==> config.mk <==
export PLATFORM = asap7
export DESIGN_NAME = dti_uart_tx
export DESIGN_NICKNAME = d
export VERILOG_FILES = /design/src/rtl/dti_uart_pkg.sv /design/src/rtl/dti_uart_baud_gen.sv /design/src/rtl/dti_uart_tx.sv
export SDC_FILE = /design/constraint.sdc
export NUM_CORES = 1
export LEC_CHECK = 0
export BUFFER_PORTS_ARGS = -buffer_cell BUFx3_ASAP7_75t_R
export CORE_ASPECT_RATIO = 1.75
export CORE_MARGIN = 3
export CORE_UTILIZATION = 59
export CORNER = BC
export CTS_CLUSTER_SIZE = 30
export DETAILED_ROUTE_END_ITERATION = 7
export GPL_TIMING_DRIVEN = 0
export MAX_ROUTING_LAYER = M5
export PLACE_DENSITY = 0.81
export SLEW_MARGIN = 20
export SYNTH_ARGS = -nofsm -noshare
export SYNTH_HDL_FRONTEND = slang
export SYNTH_SLANG_ARGS = --single-unit
==> constraint.sdc <==
# times in ps, capacitances in fF
create_clock -name uart_clk -period 730 [get_ports uart_clk]
set_clock_uncertainty 5 [all_clocks]
set_input_delay 146 -clock uart_clk [delete_from_list [all_inputs] [get_ports uart_clk]]
set_output_delay 146 -clock uart_clk [all_outputs]
set_load 1 [all_outputs]
==> src/rtl/dti_uart_pkg.sv <==
// dti_uart_pkg: shared types and constants
// for the UART transmit and receive blocks.
package dti_uart_pkg;

  localparam int OVS       = 16;
  localparam int DIV_W_DEF = 16;

  localparam logic [1:0] LEN_5 = 2'b00;
  localparam logic [1:0] LEN_6 = 2'b01;
  localparam logic [1:0] LEN_7 = 2'b10;
  localparam logic [1:0] LEN_8 = 2'b11;

  typedef enum logic [2:0] {
    ST_IDLE,
    ST_START,
    ST_DATA,
    ST_PARITY,
    ST_STOP
  } uart_state_e;

  function automatic logic [7:0] len_mask(
    input logic [1:0] len
  );
    logic [7:0] m;
    case (len)
      LEN_5: m = 8'h1f;
      LEN_6: m = 8'h3f;
      LEN_7: m = 8'h7f;
      LEN_8: m = 8'hff;
    endcase
    return m;
  endfunction

endpackage

==> src/rtl/dti_uart_baud_gen.sv <==
// dti_uart_baud_gen: oversample tick generator,
// one tick every cfg_div+1 clocks.
module dti_uart_baud_gen #(
  parameter int DIV_W = dti_uart_pkg::DIV_W_DEF
) (
  input  logic             uart_clk,
  input  logic             reset_n,
  input  logic             clear,
  input  logic [DIV_W-1:0] cfg_div,
  output logic             tick
);

  logic [DIV_W-1:0] cnt_q;
  logic [DIV_W-1:0] cnt_d;
  logic             wrap;

  // Compare before incrementing so all-ones never overflows
  always_comb begin
    wrap  = (cnt_q >= cfg_div);
    cnt_d = wrap ? '0 : cnt_q + DIV_W'(1);
    if (clear) begin
      cnt_d = '0;
    end
  end

  assign tick = wrap & ~clear;

  always_ff @(posedge uart_clk) begin
    if (!reset_n) begin
      cnt_q <= '0;
    end else begin
      cnt_q <= cnt_d;
    end
  end

endmodule

==> src/rtl/dti_uart_tx.sv <==
// dti_uart_tx: UART transmitter with configurable
// length, parity and stop bits; 16x oversampled timing.
module dti_uart_tx #(
  parameter int DIV_W = dti_uart_pkg::DIV_W_DEF,
  parameter int OVS   = dti_uart_pkg::OVS
) (
  input  logic             uart_clk,
  input  logic             reset_n,
  input  logic [DIV_W-1:0] cfg_div,
  input  logic [1:0]       cfg_data_bits,
  input  logic             cfg_parity_en,
  input  logic             cfg_parity_odd,
  input  logic             cfg_stop2,
  input  logic [7:0]       tx_data,
  input  logic             tx_valid,
  output logic             tx_ready,
  output logic             txd,
  output logic             tx_busy
);

  import dti_uart_pkg::*;

  localparam int OVS_W = $clog2(OVS);
  localparam logic [OVS_W-1:0] OVS_LAST = OVS_W'(OVS - 1);

  uart_state_e      state_q, state_d;
  logic             txd_q, txd_d;
  logic             ready_q, ready_d;
  logic             busy_q, busy_d;
  logic [OVS_W-1:0] ovs_q, ovs_d;
  logic [7:0]       sh_q, sh_d;
  logic [2:0]       bit_q, bit_d;
  logic             stop_q, stop_d;
  logic [DIV_W-1:0] div_q, div_d;
  logic [1:0]       len_q, len_d;
  logic             pen_q, pen_d;
  logic             par_q, par_d;
  logic             s2_q, s2_d;

  logic             accept;
  logic             tick;
  logic             bit_end;
  logic [2:0]       last_bit;
  logic [7:0]       data_m;

  assign accept   = tx_valid & ready_q;
  assign bit_end  = tick & (ovs_q == OVS_LAST);
  assign last_bit = 3'd4 + {1'b0, len_q};

  dti_uart_baud_gen #(
    .DIV_W (DIV_W)
  ) u_baud (
    .uart_clk (uart_clk),
    .reset_n  (reset_n),
    .clear    (accept),
    .cfg_div  (div_q),
    .tick     (tick)
  );

  always_comb begin
    state_d = state_q;
    txd_d   = txd_q;
    ready_d = ready_q;
    busy_d  = busy_q;
    ovs_d   = ovs_q;
    sh_d    = sh_q;
    bit_d   = bit_q;
    stop_d  = stop_q;
    div_d   = div_q;
    len_d   = len_q;
    pen_d   = pen_q;
    par_d   = par_q;
    s2_d    = s2_q;
    data_m  = tx_data & len_mask(cfg_data_bits);

    if (tick) begin
      ovs_d = (ovs_q == OVS_LAST) ? '0 : ovs_q + OVS_W'(1);
    end

    unique case (state_q)
      ST_IDLE: begin
        txd_d   = 1'b1;
        ready_d = 1'b1;
        busy_d  = 1'b0;
        if (accept) begin
          state_d = ST_START;
          txd_d   = 1'b0;
          ready_d = 1'b0;
          busy_d  = 1'b1;
          ovs_d   = '0;
          bit_d   = '0;
          stop_d  = 1'b0;
          sh_d    = data_m;
          div_d   = cfg_div;
          len_d   = cfg_data_bits;
          pen_d   = cfg_parity_en;
          par_d   = (^data_m) ^ cfg_parity_odd;
          s2_d    = cfg_stop2;
        end
      end
      ST_START: begin
        if (bit_end) begin
          state_d = ST_DATA;
          txd_d   = sh_q[0];
          sh_d    = sh_q >> 1;
        end
      end
      ST_DATA: begin
        if (bit_end) begin
          if (bit_q == last_bit) begin
            state_d = pen_q ? ST_PARITY : ST_STOP;
            txd_d   = pen_q ? par_q : 1'b1;
          end else begin
            txd_d = sh_q[0];
            sh_d  = sh_q >> 1;
            bit_d = bit_q + 3'd1;
          end
        end
      end
      ST_PARITY: begin
        if (bit_end) begin
          state_d = ST_STOP;
          txd_d   = 1'b1;
        end
      end
      ST_STOP: begin
        if (bit_end) begin
          if (s2_q && !stop_q) begin
            stop_d = 1'b1;
          end else begin
            state_d = ST_IDLE;
            ready_d = 1'b1;
            busy_d  = 1'b0;
          end
        end
      end
      default: begin
        state_d = ST_IDLE;
        txd_d   = 1'b1;
        busy_d  = 1'b0;
      end
    endcase
  end

  always_ff @(posedge uart_clk) begin
    if (!reset_n) begin
      state_q <= ST_IDLE;
      txd_q   <= 1'b1;
      ready_q <= 1'b0;
      busy_q  <= 1'b0;
      ovs_q   <= '0;
      sh_q    <= '0;
      bit_q   <= '0;
      stop_q  <= 1'b0;
      div_q   <= '0;
      len_q   <= '0;
      pen_q   <= 1'b0;
      par_q   <= 1'b0;
      s2_q    <= 1'b0;
    end else begin
      state_q <= state_d;
      txd_q   <= txd_d;
      ready_q <= ready_d;
      busy_q  <= busy_d;
      ovs_q   <= ovs_d;
      sh_q    <= sh_d;
      bit_q   <= bit_d;
      stop_q  <= stop_d;
      div_q   <= div_d;
      len_q   <= len_d;
      pen_q   <= pen_d;
      par_q   <= par_d;
      s2_q    <= s2_d;
    end
  end

  assign txd      = txd_q;
  assign tx_ready = ready_q;
  assign tx_busy  = busy_q;

endmodule

==> impl_metrics.ini <==
[setup_path]
critPathMaxFanout = 10
critPathKind = in2reg
crit_path_max_incr_delay_ps = 27
slowest_stage = OA211x2
crit_chain = BUFx3, AND2x2, NOR3x1, AND3x1, AO22x2, OA21x2, BUFx6f, NOR2x1, OA211x2
cp_data_arrival_time_ps = 323
critPathLaunchType = input port
critPathCaptureType = flop
worstPathRequired_ps = 762

[clock_tree]
clockBufferDepth = 2
clock_sinks = 59
cts_resized = 0
postCtsHoldBufs = 0
cts_made_buffers = 9
clk_latency_ps = 46
cts_max_level = 3
tritoncts = done
clk_pin_slew_ps = 16
post_cts.repair.setup_buffers = 0
clock-root-buffer = BUFx4

[detailed_routing]
wl_m3_um = 504
m2_length_um = 315
ant_nets = 0
remaining_drc_errors = 0
drtIter0Drc = 63
via_per_inst = 6.76
routedWlPerCell_um = 1.92
num_vias = 3304
wirelength_um = 941
dr.pass1.iters = 3
m4WireLength_um = 76

[pwr]
powerDensity_mw_per_mm2 = 10200
peakVddDrop_mv = 2.93
power.leakage_nw = 35.4

[synthesis]
syn_nets = 387
synthCells = 355
synth_top_area_share_pct = 36.7
yosysWarningCount = 1
netlist_top_cells_area = DFFHQNx1 (37%), OA211x2 (10%), NAND2x1 (5.6%), XNOR2x2 (4.1%), INVx1 (3.6%)
ys_ff_latch = 59
ys_async_sr_fraction_pct = 0
syn_area_per_cell_um2 = 0.132
yosysSeqAreaShare_pct = 36.7
yosys.area.top_type = DFFHQNx1
synthFlopType = DFFHQNx1
netlist_area_um2 = 46.9
synth_common_cells = DFFHQNx1 (59), OA211x2 (41), INVx1 (39)
yosysMostFrequentCell = DFFHQNx1
synthDistinctLibCells = 41

[placed_design]
hpwl_um = 738
place_congestion = 0.576
pre_cts_ws_ps = 388
port_buffers = 34
dpl_cell_area_um2 = 52.3

[hold_path]
hold_path.class = reg2reg

[global_routing]
grtUsageTotal_pct = 6.53
grt_pass1_vias = 3194
grt_max_degree = 11
grt_pass1_wl_um = 1490
grt_overflow = 0

[timing]
drv_slew = 0
finalCritPeriodShare_pct = 39.8
max_freq_mhz = 3440
rsz0062_at_grt = false
hold_violations = 0
finalSetupViolCount = 0
worst_pin_slew_ps = 53.7
setup_slack_ps = 440
slew_headroom_pct = 83.2
period_minus_slack_ps = 290
finalSetupTns_ps = 0
hold_ws_ps = 37.7

[flow_run]
timing.max_cap.violations = 0

[outcome]
outcome = finished clean

[floorplan]
start_util_pct = 61.7
ios = 35
coreArea_um2 = 75.9
die_area_um2 = 227
die_h_um = 17.8
dieWidth_um = 12.7
rows = 42

[layout]
area_growth_pct = 15.8
n_antenna_cell = 0
drive_gt1_share_pct = 42.0
final_util_pct = 71.5
fin_area_um2 = 54.3
fin_nets = 432
fill_cells = 413
-- path summary, 6_finish.rpt --
path / to / start / slack [ps] / cells after the start
min: sh_q[6]$_SDFFE_PN0P_ / sh_q[6]$_SDFFE_PN0P_ / 38 / 1
min reg2reg: sh_q[6]$_SDFFE_PN0P_ / sh_q[6]$_SDFFE_PN0P_ / 38 / 1
max reg2reg: sh_q[2]$_SDFFE_PN0P_ / div_q[15]$_SDFFE_PN0P_ / 447 / 9
max: sh_q[2]$_SDFFE_PN0P_ / tx_valid / 440 / 9
-- power breakdown --
group	internal [mW]	switching (mW)	leakage (nW)
clock	0.0647	0.0479	1.64
sequential	0.177	0.0272	9.60
combinational	0.120	0.115	24.2
-- registers in the layout (all words and copies together), names as in the netlist --
signal,flops
tx_busy,1
state_q,3
tx_ready,1
txd,1
sh_q,8
par_q,1
s2_q,1
bit_q,3
div_q,16
pen_q,1
ovs_q,4
u_baud.cnt_q,16
len_q,2
stop_q,1
-- cells in the final DEF, fill, tap and decap left out, types with 2 or more instances in the layout --
master    count
OR2x6         2
INVx1        39
BUFx2        13
OR3x2         2
OA22x2        2
AND4x1        7
NOR2x1       13
OAI21x1      10
XOR2x2        4
NAND2x1      30
BUFx12        3
DFFHQNx1     59
AOI211x1      3
INVx3         2
BUFx4f        2
NOR3x1        3
OR5x1         2
AOI22x1       4
OR2x2         8
BUFx3        36
OR3x1        13
OA21x2       13
AO21x1       10
AOI21x1      10
XNOR2x2      12
BUFx4         9
AO22x1        3
XNOR2x1       4
MAJx2         2
AND3x1       18
AND2x2       10
OR4x1         4
OA211x2      41
-- cells by family (layout without fill, tap and decap cells) --
kind of cell | after synthesis | after routing | share of synthesized area (%)
and+or+nand+nor | 116 | 116 | 23.4
AOI/OAI and AO/OA | 103 | 103 | 26.1
DFF | 59 | 59 | 36.7
buffers and inverters | 55 | 105 | 6.35
xor gates and xnor gates | 20 | 20 | 6.97
adders and majority gates | 2 | 2 | 0.560
-- metal layers --
layer | global-route usage (%) | part of all wire [%] | vias to the layer above
M7 | - | 0 | -
M1 | - | - | 1334
M3 | 11.0 | 54 | 122
M2 | 8.82 | 33 | 1812
M4 | 2.31 | 8.1 | 36
M6 | - | 0 | 0
M5 | 2.07 | 4.8 | 0
-- metrics by stage --
stage / instances / power, mW
detailed placement: 473 / 0.443
finish: 489 / 0.552
floorplan: 355 / 0.409
global route: 489 / 0.567
CTS: 489 / 0.552
global placement: 473 / 0.440
-- worst max-delay path, delay by kind of cell --
kind | cells | cell delay (ps)
AOI/OAI and AO/OA | 3 | 69
buffers and inverters | 2 | 26
and+or+nand+nor | 4 | 79
-- cell type report --
cell class	instances	area [um^2]	share of cell area, %
Multi-Input combinational cell	241	26.7	49.2
Sequential cell	59	17.2	31.7
Timing Repair Buffer	34	2.97	5.48
Tap cell	84	2.45	4.51
Clock buffer	14	1.85	3.41
Inverter	39	1.71	3.14
Buffer	16	1.27	2.34
Clock inverter	2	0.146	0.269
Power figures use the tool's default switching activity.
